==> src/rtl/pipe_pkg.sv <==
// Shared types and constants for the fetch-to-decode instruction assembler.
// Holds the assembler state enum, length-width derivation and bubble counter width.
package pipe_pkg;

    typedef enum logic {
        IDLE    = 1'b0,
        COLLECT = 1'b1
    } asm_state_e;

    localparam int BUBBLE_CNT_W = 16;

    // Wide all-zero pattern; users slice it down to their own instruction width.
    localparam int IR_MAX_W = 1024;
    localparam logic [IR_MAX_W-1:0] IR_ZERO = '0;

    function automatic int len_width(input int max_bytes);
        return $clog2(max_bytes + 1);
    endfunction

endpackage

==> src/rtl/ir_word_buffer.sv <==
// Indexed word-slot register file for a partially assembled instruction.
// clr zeroes every slot; a write in the same cycle lands on top of the clear.
module ir_word_buffer
    import pipe_pkg::*;
#(
    parameter int WW        = 8,
    parameter int MAX_BYTES = 2,
    parameter int IDX_W     = 2
) (
    input  logic                    clk,
    input  logic                    rst,
    input  logic                    clr,
    input  logic                    wr_en,
    input  logic [IDX_W-1:0]        wr_idx,
    input  logic [WW-1:0]           wr_word,
    output logic [WW*MAX_BYTES-1:0] slots
);

    generate
        for (genvar gi = 0; gi < MAX_BYTES; gi++) begin : g_slot
            logic [WW-1:0] slot_q;
            logic [WW-1:0] slot_d;

            always_comb begin
                slot_d = slot_q;
                if (clr) begin
                    slot_d = IR_ZERO[WW-1:0];
                end
                if (wr_en && (wr_idx == IDX_W'(gi))) begin
                    slot_d = wr_word;
                end
            end

            always_ff @(posedge clk or negedge rst) begin
                if (!rst) begin
                    slot_q <= '0;
                end else begin
                    slot_q <= slot_d;
                end
            end

            assign slots[gi*WW +: WW] = slot_q;
        end
    endgenerate

endmodule

==> src/rtl/ir_assembler_reg.sv <==
// Assembles 1..MAX_BYTES fetch words into one tagged instruction for decode.
// Optional build macro IR_BUBBLE_CNT_EN adds a saturating decode-bubble counter output.
module ir_assembler_reg
    import pipe_pkg::*;
#(
    parameter int WW        = 8,
    parameter int MAX_BYTES = 2,
    parameter int PC_W      = 8,
    parameter int LEN_W     = len_width(MAX_BYTES)
) (
    input  logic                    clk,
    input  logic                    rst,
    input  logic                    flush,
    input  logic                    stall,
    input  logic                    f_valid,
    input  logic [WW-1:0]           f_word,
    input  logic [PC_W-1:0]         f_pc,
    input  logic [LEN_W-1:0]        f_len,
    output logic                    f_ready,
    output logic [WW*MAX_BYTES-1:0] ir,
    output logic [PC_W-1:0]         ir_pc,
    output logic [LEN_W-1:0]        ir_len,
    output logic                    ir_valid,
    output logic                    sf
`ifdef IR_BUBBLE_CNT_EN
    ,
    output logic [BUBBLE_CNT_W-1:0] bubble_cnt
`endif
);

    localparam int IR_W = WW * MAX_BYTES;

    asm_state_e       state_q, state_d;
    logic [LEN_W-1:0] idx_q, idx_d;
    logic [LEN_W-1:0] len_q, len_d;
    logic [PC_W-1:0]  pc_q, pc_d;
    logic [IR_W-1:0]  ir_q, ir_d;
    logic [PC_W-1:0]  ir_pc_q, ir_pc_d;
    logic [LEN_W-1:0] ir_len_q, ir_len_d;
    logic             ir_valid_q, ir_valid_d;
    logic             sf_q, sf_d;

    logic             accept;
    logic             complete;
    logic             buf_clr;
    logic             buf_wr;
    logic [LEN_W-1:0] f_len_eff;
    logic [IR_W-1:0]  buf_slots;
    logic [IR_W-1:0]  assembled;

    assign f_ready = !stall || !ir_valid_q;
    assign accept  = f_valid && f_ready && !flush;

    // Zero means one word; anything beyond the slot count is clamped to it.
    always_comb begin
        f_len_eff = f_len;
        if (f_len == '0) begin
            f_len_eff = LEN_W'(1);
        end else if (f_len > LEN_W'(MAX_BYTES)) begin
            f_len_eff = LEN_W'(MAX_BYTES);
        end
    end

    always_comb begin
        complete = 1'b0;
        if (accept) begin
            if (state_q == IDLE) begin
                complete = (f_len_eff == LEN_W'(1));
            end else begin
                complete = ((idx_q + LEN_W'(1)) == len_q);
            end
        end
    end

    ir_word_buffer #(
        .WW        (WW),
        .MAX_BYTES (MAX_BYTES),
        .IDX_W     (LEN_W)
    ) u_word_buffer (
        .clk     (clk),
        .rst     (rst),
        .clr     (buf_clr),
        .wr_en   (buf_wr),
        .wr_idx  (idx_q),
        .wr_word (f_word),
        .slots   (buf_slots)
    );

    // Completed instruction: stored slots below idx, the live word at idx, zeros above.
    generate
        for (genvar gi = 0; gi < MAX_BYTES; gi++) begin : g_asm
            assign assembled[gi*WW +: WW] =
                (LEN_W'(gi) < idx_q)                  ? buf_slots[gi*WW +: WW] :
                ((LEN_W'(gi) == idx_q) && accept)     ? f_word :
                                                        IR_ZERO[WW-1:0];
        end
    endgenerate

    always_comb begin
        state_d    = state_q;
        idx_d      = idx_q;
        len_d      = len_q;
        pc_d       = pc_q;
        ir_d       = ir_q;
        ir_pc_d    = ir_pc_q;
        ir_len_d   = ir_len_q;
        ir_valid_d = ir_valid_q;
        sf_d       = sf_q;
        buf_clr    = 1'b0;
        buf_wr     = 1'b0;

        if (flush) begin
            state_d    = IDLE;
            idx_d      = '0;
            sf_d       = 1'b0;
            ir_valid_d = 1'b0;
            ir_d       = IR_ZERO[IR_W-1:0];
            ir_len_d   = '0;
            buf_clr    = 1'b1;
        end else begin
            if (ir_valid_q && !stall) begin
                ir_valid_d = 1'b0;
            end
            if (accept) begin
                buf_wr = 1'b1;
                if (state_q == IDLE) begin
                    buf_clr = 1'b1;
                    pc_d    = f_pc;
                    len_d   = f_len_eff;
                end
                if (complete) begin
                    ir_d       = assembled;
                    ir_pc_d    = (state_q == IDLE) ? f_pc : pc_q;
                    ir_len_d   = (state_q == IDLE) ? f_len_eff : len_q;
                    ir_valid_d = 1'b1;
                    state_d    = IDLE;
                    idx_d      = '0;
                    sf_d       = 1'b0;
                end else begin
                    state_d = COLLECT;
                    idx_d   = idx_q + LEN_W'(1);
                    sf_d    = 1'b1;
                end
            end
        end
    end

    always_ff @(posedge clk or negedge rst) begin
        if (!rst) begin
            state_q    <= IDLE;
            idx_q      <= '0;
            len_q      <= '0;
            pc_q       <= '0;
            ir_q       <= '0;
            ir_pc_q    <= '0;
            ir_len_q   <= '0;
            ir_valid_q <= 1'b0;
            sf_q       <= 1'b0;
        end else begin
            state_q    <= state_d;
            idx_q      <= idx_d;
            len_q      <= len_d;
            pc_q       <= pc_d;
            ir_q       <= ir_d;
            ir_pc_q    <= ir_pc_d;
            ir_len_q   <= ir_len_d;
            ir_valid_q <= ir_valid_d;
            sf_q       <= sf_d;
        end
    end

    assign ir       = ir_q;
    assign ir_pc    = ir_pc_q;
    assign ir_len   = ir_len_q;
    assign ir_valid = ir_valid_q;
    assign sf       = sf_q;

`ifdef IR_BUBBLE_CNT_EN
    logic [BUBBLE_CNT_W-1:0] bubble_cnt_q, bubble_cnt_d;
    logic                    bubble_evt;

    // A lost instruction on flush, or a decode slot that goes unused.
    assign bubble_evt = (flush && (ir_valid_q || (state_q == COLLECT))) ||
                        (!stall && !ir_valid_q);

    always_comb begin
        bubble_cnt_d = bubble_cnt_q;
        if (bubble_evt && (bubble_cnt_q != {BUBBLE_CNT_W{1'b1}})) begin
            bubble_cnt_d = bubble_cnt_q + BUBBLE_CNT_W'(1);
        end
    end

    always_ff @(posedge clk or negedge rst) begin
        if (!rst) begin
            bubble_cnt_q <= '0;
        end else begin
            bubble_cnt_q <= bubble_cnt_d;
        end
    end

    assign bubble_cnt = bubble_cnt_q;
`endif

endmodule

==> config.mk <==
export PLATFORM = asap7
export DESIGN_NAME = ir_assembler_reg
export DESIGN_NICKNAME = d
export VERILOG_FILES = /design/src/rtl/pipe_pkg.sv /design/src/rtl/ir_word_buffer.sv /design/src/rtl/ir_assembler_reg.sv
export SDC_FILE = /design/constraint.sdc
export NUM_CORES = 1
export LEC_CHECK = 0
export BUFFER_PORTS_ARGS = -buffer_cell BUFx2_ASAP7_75t_R
export CORE_ASPECT_RATIO = 0.5
export CORE_MARGIN = 0.75
export CORE_UTILIZATION = 52
export CORNER = BC
export DETAILED_ROUTE_END_ITERATION = 8
export GPL_ROUTABILITY_DRIVEN = 1
export PLACE_DENSITY_LB_ADDON = 0.08
export SLEW_MARGIN = 25
export SYNTH_ARGS = -nofsm -noshare
export SYNTH_HDL_FRONTEND = slang
export SYNTH_HIERARCHICAL = 1
export SYNTH_MINIMUM_KEEP_SIZE = 0
export SYNTH_SLANG_ARGS = --single-unit
==> constraint.sdc <==
# times in ps, capacitances in fF
create_clock -name clk -period 200 [get_ports clk]
set_input_delay 30 -clock clk [delete_from_list [all_inputs] [get_ports clk]]
set_output_delay 30 -clock clk [all_outputs]
set_load 1 [all_outputs]
==> out/metrics.yaml, run 1 <==
global_routing:
  grt_pass1_vias: 3036
  busiest_layer: "M2"
  grtUsagem3: 0.184
  globalRouteTotalUtil: 0.0940
  grt_util_m2: 0.227
  grt_max_degree: 25
  grt-ovfl-total: 0
  grt_pass1_wl_um: 1420
  use_m4: 0.0279
logic_synthesis:
  yosysTopAreaCellShare: 0.473
  synth_area_sq_um: 44.9
  ys_seq_area_frac: 0.473
  synthMostInstantiatedCell: "DFFASRHQNx1"
  synth_xor_area_frac: 0.00747
  synth-async-reset-ratio: 1.00
  syn_avg_cell_area_sq_um: 0.141
  synthTopCellsByArea: "DFFASRHQNx1, NOR2x1, AO21x2"
  synth_comb_area_leader: "compound AO/OA/AOI/OAI gates"
  synthesis.instances: 319
  synth-compound-area-share: 0.214
  yosysUniqueCellTypes: 34
  synth-simple-area-share: 0.199
  synth_largest_area_cell: "DFFASRHQNx1"
  ys_warn_count: 33
  synth_adder_area_share: 0
  synth_ff_type: "DFFASRHQNx1"
  ys_ff_latch: 56
  ys_top_cells_by_count: "DFFASRHQNx1, INVx1, NOR2x1"
die:
  start_util: 0.528
  die-height_um: 8.07
  coreArea_sq_um: 85.0
  dieArea_sq_um: 118
  ioPinCount: 52
  row_count: 24
  die_w_um: 14.6
clock_tree:
  path_clk_slew_ps: 21
  clk_latency_ps: 45
  cts_tree: "done"
  cts_buffers: 5
  h-tree-depth: 2
  clk_path_buf_depth: 2
  cts.sinks: 56
  clockRootBuffer: "BUFx4"
critical_path:
  crit_slowest_cell: "DFFASRHQNx1"
  crit_type: "reg -> reg"
  cp.arrival_ps: 245
  crit_path_end_kind: "flop"
  crit_fanout: 14
  cpPeakStageDelay_ps: 56
  crit_path_start_kind: "flop"
  cp_num_buf_inv: 1
  cp.required_ps: 242
  path_cells: "XOR2x2 > OA211x2 > OR4x1 > BUFx6f > AND3x1 > AO21x2"
  cpLargestDelayFamily: "flip-flops"
sta:
  slew_headroom: 0.716
  setup_violations: 7
  skew_ps: 2.94
  timing.fmax_mhz: 4920
  setup_ws_ps: -3.07
  setup-tns-final_ps: -15.3
  post-route-period-util: 1.02
  tightest_slew_ps: 90.8
  rsz0062_at_grt: "yes"
  timing.hold.ws_ps: 2.20
  hold_viol: 0
  slew_viol_final: 0
  period_needed_ps: 203
drt:
  drt-initial-drc-count: 81
  num_vias: 3311
  drcViolationCount: 0
  detail_route.wl_per_cell_um: 1.80
  ant_nets: 0
  drtPass1Iterations: 4
  finalWirelength_um: 879
  avgViaCountPerCell: 6.80
pwr:
  power.switching_uw: 308
  peakVddDrop_v: 0.00444
  powerDensity_nw_per_um2: 17100
  pwr-share-clk: 0.245
  p_leak_nw: 27.3
  seq_power_share: 0.438
  total_power_uw: 918
  switching_share: 0.336
  comb_power_share: 0.317
  p_int_uw: 610
status:
  violations: "setup timing"
  status: "finished, violations left"
place:
  pre_cts_ws_ps: 1.22
  place_inst: 469
  place_area_sq_um: 52.1
  place_hpwl_um: 643
  place.port_buffers: 50
  gp_congestion: 0.563
finish:
  fin_cells: 487
  nets: 461
  fin_area_sq_um: 53.6
  area_growth_pct: 19.5
  num_antenna_cells: 0
  final_core_util: 0.631
  drive_above_1_share: 0.396
flow_run:
  max_cap_violations: 0
hold_path:
  holdCritPathClass: "in -> async"
-- power by group through the flow --
stage               clock [mW]  sequential, mW  combinational, mW
floorplan                    0           0.407              0.217
global placement             0           0.410              0.283
detailed placement           0           0.411              0.286
CTS                      0.227           0.402              0.291
global route             0.239           0.405              0.306
finish                   0.225           0.402              0.291
-- metal layers --
layer / routed length [um] / part of all wire / vias up
M6: 0 / 0 / 0
M7: 0 / 0 / -
M3: 424 / 0.48 / 217
M5: 20 / 0.023 / 0
M1: - / - / 1241
M4: 79 / 0.090 / 37
M2: 354 / 0.40 / 1816
-- final timing paths --
check                      startpoint                                 to  slack (ps)  cells past startpoint
setup / recovery             len_q[1]                              ir[8]          -3                      6
hold / removal                    rst                            pc_q[3]           2                      2
setup reg to reg             len_q[1]                              ir[8]          -3                      6
hold reg to reg             ir_len[1]                          ir_len[1]          44                      1
max in group asynchronous         rst  u_word_buffer/g_slot[1].slot_q[7]         137                      3
min in group clk             f_len[1]                           len_q[1]           3                      3
-- registers in the layout, summed over array words and instances, names as in the netlist --
name,cells
ir,16
ir_valid,1
state_q,1
ir_pc,8
idx_q,2
len_q,2
pc_q,8
ir_len,2
u_word_buffer/g_slot.slot_q,16
-- logic make-up (layout without fill, tap and decap cells) --
group	after synthesis	in the layout
other	2	56
AOI/OAI and AO/OA	91	91
xor gates and xnor gates	2	2
and+or+nand+nor	95	95
DFF	56	56
buffers and inverters	73	139
-- timing repair --
action	CTS	global route
pin swaps	2	7
setup endpoints to repair	7	25
hold endpoints to repair	32	0
resized for setup	0	1
setup buffers	0	0
hold buffers	10	0
-- layout make-up --
class / count / area, sq um
fillers: 474 / 31.4
flip-flops and latches: 56 / 21.2
multi-input cells: 188 / 18.9
repair buffers: 78 / 6.36
inverters: 53 / 2.48
tie cells: 56 / 2.45
well taps: 48 / 1.40
clock buffers: 8 / 0.831
-- cells in the final DEF, fill, tap and decap left out, drive strengths merged, types with 5 or more instances in the layout --
master     count
AND3          26
AND4           9
AO21          51
AO32           8
BUF           86
DFFASRHQN     56
INV           53
NOR2          32
OA21          19
OA211          5
OR2            9
OR4            9
TIEHI         56
(Power assumes the default switching activity.)
==> inputs of run 2 (changes only) <==
--- a/config.mk
+++ b/config.mk
@@ -12,7 +12,7 @@
 export CORNER = BC
 export DETAILED_ROUTE_END_ITERATION = 8
 export GPL_ROUTABILITY_DRIVEN = 1
-export PLACE_DENSITY_LB_ADDON = 0.08
+export PLACE_DENSITY = 0.78
 export SLEW_MARGIN = 25
 export SYNTH_ARGS = -nofsm -noshare
 export SYNTH_HDL_FRONTEND = slang
==> run 2 against run 1 <==
  * The run now ends clean
  * Maximum frequency is 1.6% higher
  * Clock power increased by 5%
  * Critical path depth did not move
  * Clock-buffer cell count is 1 lower
  * Largest power group unchanged
  * Highest routed layer unchanged
==> out/metrics.yaml, run 2 (synthesized netlist as in run 1, its figures left out) <==
sta:
  post-route-period-util: 1.00
  tightest_slew_ps: 106
  timing.fmax_mhz: 5000
  timing.hold.ws_ps: 1.80
  setup_violations: 0
  slew_headroom: 0.668
  period_needed_ps: 200
  hold_viol: 0
  skew_ps: 2.78
  slew_viol_final: 0
  rsz0062_at_grt: "yes"
pwr:
  powerDensity_nw_per_um2: 17300
  total_power_uw: 934
  peakVddDrop_v: 0.00488
  p_leak_nw: 27.8
clock_tree:
  clk_path_buf_depth: 2
  h-tree-depth: 2
  cts_tree: "done"
  clockRootBuffer: "BUFx4"
  clk_latency_ps: 44
  cts.sinks: 56
  cts_buffers: 5
  path_clk_slew_ps: 23
place:
  place_area_sq_um: 52.0
  place_inst: 470
  gp_congestion: 0.602
  place_hpwl_um: 619
  place.port_buffers: 50
drt:
  drtPass1Iterations: 3
  finalWirelength_um: 857
  drcViolationCount: 0
  avgViaCountPerCell: 6.64
  num_vias: 3260
  detail_route.wl_per_cell_um: 1.75
  drt-initial-drc-count: 115
  ant_nets: 0
critical_path:
  crit_fanout: 14
  cp.required_ps: 242
  crit_type: "reg -> reg"
  r2r_setup_slack_ps: 0.08
  rr_endpoint: "ir[11]"
  cp.arrival_ps: 242
  crit_path_end_kind: "flop"
  crit_path_start_kind: "flop"
  reg2reg_from: "len_q[1]"
  r2r_cells: 6
global_routing:
  grt_max_degree: 31
  grt-ovfl-total: 0
  grt_pass1_wl_um: 1420
  grt_pass1_vias: 3123
  globalRouteTotalUtil: 0.0927
finish:
  n_fill_cell: 437
  drive_above_1_share: 0.400
  area_growth_pct: 20.2
  multi_input_area_sq_um: 18.9
  num_antenna_cells: 0
  mostFrequentLayoutCell: "BUFx2"
  fin_area_sq_um: 54.0
  nets: 465
  fin_cells: 491
  regArea_sq_um: 21.2
  layout_common_cells: "BUFx2, DFFASRHQNx1, TIEHIx1, INVx1, NOR2x1"
die:
  start_util: 0.528
  coreArea_sq_um: 85.0
  dieArea_sq_um: 118
  ioPinCount: 52
  row_count: 24
  die_w_um: 14.6
  die-height_um: 8.07
hold_path:
  holdCritPathClass: "in -> reg"
  worstHoldStart: "f_len[1]"
  whs_path_depth: 3
  hold_end: "len_q[1]"
status:
  status: "complete, no violations"
flow_run:
  max_cap_violations: 0
-- run 2: per-layer routing --
layer / wire, um / vias to the layer above / part of all wire / GRT usage
M1: - / 1249 / - / -
M2: 323 / 1768 / 0.38 / 0.211
M3: 436 / 203 / 0.51 / 0.192
M4: 75 / 40 / 0.088 / 0.0255
M5: 23 / 0 / 0.027 / 0.0223
M6: 0 / 0 / 0 / 0
M7: 0 / - / 0 / 0
-- run 2: where the power goes --
group          internal (mW)  switching (mW)  leakage (nW)
sequential             0.368          0.0335          6.06
combinational          0.149           0.146          21.0
clock                  0.103           0.134         0.701
total                  0.620           0.314          27.8
-- run 2: worst max-delay path by stage --
stage          cells past startpoint      to      from
3_3_place_gp                       6   ir[8]  len_q[1]
5_1_grt                            6  ir[15]  len_q[1]
2_1_floorplan                      7  ir[11]  len_q[1]
6_report                           6  ir[11]  len_q[1]
4_1_cts                            6   ir[9]  len_q[1]
3_5_place_dp                       6   ir[9]  len_q[1]
-- run 2: final cells by class --
class                   count  area share
flip-flops and latches     56       0.393
multi-input cells         188       0.350
repair buffers             82       0.123
inverters                  53      0.0459
tie cells                  56      0.0454
well taps                  48      0.0259
clock buffers               7      0.0151
clock inverters             1     0.00135
-- run 2: stage by stage --
step | setup slack, ps | utilization | TNS, ps
3_5_place_dp | 1.19 | 0.612 | 0
2_1_floorplan | 0.309 | - | 0
3_3_place_gp | 4.27 | 0.612 | 0
6_report | 0.0824 | 0.635 | 0
4_1_cts | 0.494 | 0.631 | 0
5_1_grt | -4.47 | 0.635 | -47.0
-- run 2: worst max-delay path, cell delays in order (launching register included) --
cell,delay (ps)
DFFASRHQNx1,56
XOR2x2,27
OA211x2,28
OR4x1,31
BUFx6f,20
AND3x1,15
AO21x2,17
-- run 2: timing repair --
item | CTS | global route
setup buffers | 0 | 3
endpoints found under the hold margin | 16 | 0
pin swaps | 2 | 10
setup endpoints to repair | 15 | 25
hold buffers | 10 | 0
gates cloned | 0 | 0
resized for setup | 0 | 1
==> inputs of run 3 (changes only) <==
--- a/config.mk
+++ b/config.mk
@@ -6,13 +6,15 @@
 export NUM_CORES = 1
 export LEC_CHECK = 0
 export BUFFER_PORTS_ARGS = -buffer_cell BUFx2_ASAP7_75t_R
+export CAP_MARGIN = 10
 export CORE_ASPECT_RATIO = 0.5
 export CORE_MARGIN = 0.75
-export CORE_UTILIZATION = 52
+export CORE_UTILIZATION = 62
 export CORNER = BC
 export DETAILED_ROUTE_END_ITERATION = 8
 export GPL_ROUTABILITY_DRIVEN = 1
-export PLACE_DENSITY = 0.78
+export PLACE_DENSITY = 0.87
+export RECOVER_POWER = 100
 export SLEW_MARGIN = 25
 export SYNTH_ARGS = -nofsm -noshare
 export SYNTH_HDL_FRONTEND = slang
==> constraint.sdc (replaced) <==
# times in ps, capacitances in fF
create_clock -name clk -period 260 [get_ports clk]
set_input_delay 39 -clock clk [delete_from_list [all_inputs] [get_ports clk]]
set_output_delay 39 -clock clk [all_outputs]
set_load 1 [all_outputs]
==> run 3 against run 2 <==
  * Clock skew hardly changed
  * Non-clock buffer count is 21 lower
  * Worst setup slack better by 24 ps
  * Largest cell class unchanged
==> out/metrics.yaml, run 3 (synthesized netlist as in run 1, its figures left out) <==
sta:
  slew_headroom: 0.408
  post-route-period-util: 0.905
  setup-tns-final_ps: 0
  slew_viol_final: 0
  setup_violations: 0
  timing.fmax_mhz: 4250
  setup_ws_ps: 24.6
  tightest_slew_ps: 190
  period_needed_ps: 235
  hold_viol: 0
  rsz0062_at_grt: "no"
  skew_ps: 2.78
clock_tree:
  cts_buffers: 5
  cts_hold_buf: 0
  path_clk_slew_ps: 23
  cts.sinks: 56
  h-tree-depth: 2
  cts_tree: "done"
  clockRootBuffer: "BUFx4"
  clk_latency_ps: 45
  cts.repair.resized: 0
  clk_path_buf_depth: 2
  cts_setup_buffers: 0
pwr:
  p_int_uw: 503
  p_leak_nw: 26.0
  peakVddDrop_v: 0.00643
  seq_power_share: 0.418
  powerDensity_nw_per_um2: 14300
  power.switching_uw: 240
  switching_share: 0.323
  pwr-share-clk: 0.295
  total_power_uw: 743
  comb_power_share: 0.287
die:
  ioPinCount: 52
  dieArea_sq_um: 102
  coreArea_sq_um: 71.2
  row_count: 22
  die-height_um: 7.52
  die_w_um: 13.5
  start_util: 0.630
critical_path:
  path_common_cell: "INVx1"
  cp.required_ps: 294
  crit_slowest_cell: "DFFASRHQNx1"
  path_cells: "BUFx2 > INVx1 > INVx1 > AND3x4 > OA21x2"
  reg2reg_from: "idx_q[1]"
  crit_path_start_kind: "flop"
  cpLargestDelayFamily: "buffers and inverters"
  rr_endpoint: "u_word_buffer/g_slot[0].slot_q[7]"
  r2r_cells: 5
  r2r_setup_slack_ps: 25
  crit_type: "reg -> reg"
  crit_fanout: 19
  cp.arrival_ps: 270
  cpPeakStageDelay_ps: 54
  crit_path_end_kind: "flop"
  cp_num_buf_inv: 3
finish:
  nets: 444
  drive_above_1_share: 0.367
  area_growth_pct: 16.0
  fin_cells: 466
  layout_common_cells: "DFFASRHQNx1, TIEHIx1, BUFx2, INVx1, NOR2x1"
  num_antenna_cells: 0
global_routing:
  grtUsagem3: 0.213
  grt_pass1_wl_um: 1400
  globalRouteTotalUtil: 0.107
  grt_pass1_vias: 3028
  grt_max_degree: 57
  use_m4: 0.0322
  grt-ovfl-total: 0
  grt_util_m2: 0.252
  busiest_layer: "M2"
drt:
  drtPass1Iterations: 4
  ant_nets: 0
  drt-initial-drc-count: 132
  num_vias: 3321
  detail_route.wl_per_cell_um: 1.82
  finalWirelength_um: 848
  avgViaCountPerCell: 7.13
  drcViolationCount: 0
hold_path:
  whs_path_depth: 2
  holdCritPathClass: "in -> reg"
  hold_end: "ir_valid"
  worstHoldStart: "flush"
place:
  gp_congestion: 0.555
  place_inst: 457
  pre_cts_ws_ps: 45.5
  place.port_buffers: 50
  place_hpwl_um: 596
status:
  status: "complete, no violations"
flow_run:
  max_cap_violations: 0
run 3: cell types whose count changed in the layout (fill, tap and decap cells not counted), sizes merged:
cell / before / now
BUF: 89 / 69
INV: 54 / 53
run 3: how the worst max path moves through the flow:
stage                  start                                 to  slack [ps]  depth (start not counted)
detailed placement   f_valid                           len_q[0]          46                          8
floorplan           len_q[1]                             ir[11]          60                          7
global route        idx_q[1]  u_word_buffer/g_slot[0].slot_q[0]          19                          5
CTS                 len_q[1]                           ir_pc[7]          43                          5
finish              idx_q[1]  u_word_buffer/g_slot[0].slot_q[7]          25                          5
global placement     f_valid                           len_q[0]          50                          8
run 3: through the flow:
stage                     hold WS, ps   util  area (sq um)
after global placement           43.6  0.714          50.8
after detailed placement         44.0  0.714          50.8
after CTS                        3.16  0.730          52.0
final                            3.67  0.731          52.1
after floorplan                  22.1      -          47.3
after global routing             1.96  0.731          52.1
run 3: cell type report:
class | count | area [sq um]
Sequential cell | 56 | 21.2
Fill cell | 359 | 19.1
Multi-Input combinational cell | 188 | 18.9
Timing Repair Buffer | 61 | 4.64
Inverter | 53 | 2.45
Tie cell | 56 | 2.45
Tap cell | 44 | 1.28
Clock buffer | 8 | 1.15
run 3: power groups by stage:
| stage | clock network [mW] | logic, mW | registers (mW) |
|---|---|---|---|
| 2_1_floorplan | 0 | 0.167 | 0.313 |
| 3_3_place_gp | 0 | 0.206 | 0.317 |
| 3_5_place_dp | 0 | 0.210 | 0.318 |
| 4_1_cts | 0.219 | 0.211 | 0.311 |
| 5_1_grt | 0.228 | 0.223 | 0.313 |
| 6_report | 0.219 | 0.213 | 0.311 |
run 3: per-layer routing:
metal / routed length, um / vias up
M7: 0 / -
M6: 0 / 0
M5: 27 / 0
M4: 113 / 40
M3: 418 / 301
M2: 289 / 1772
M1: - / 1208
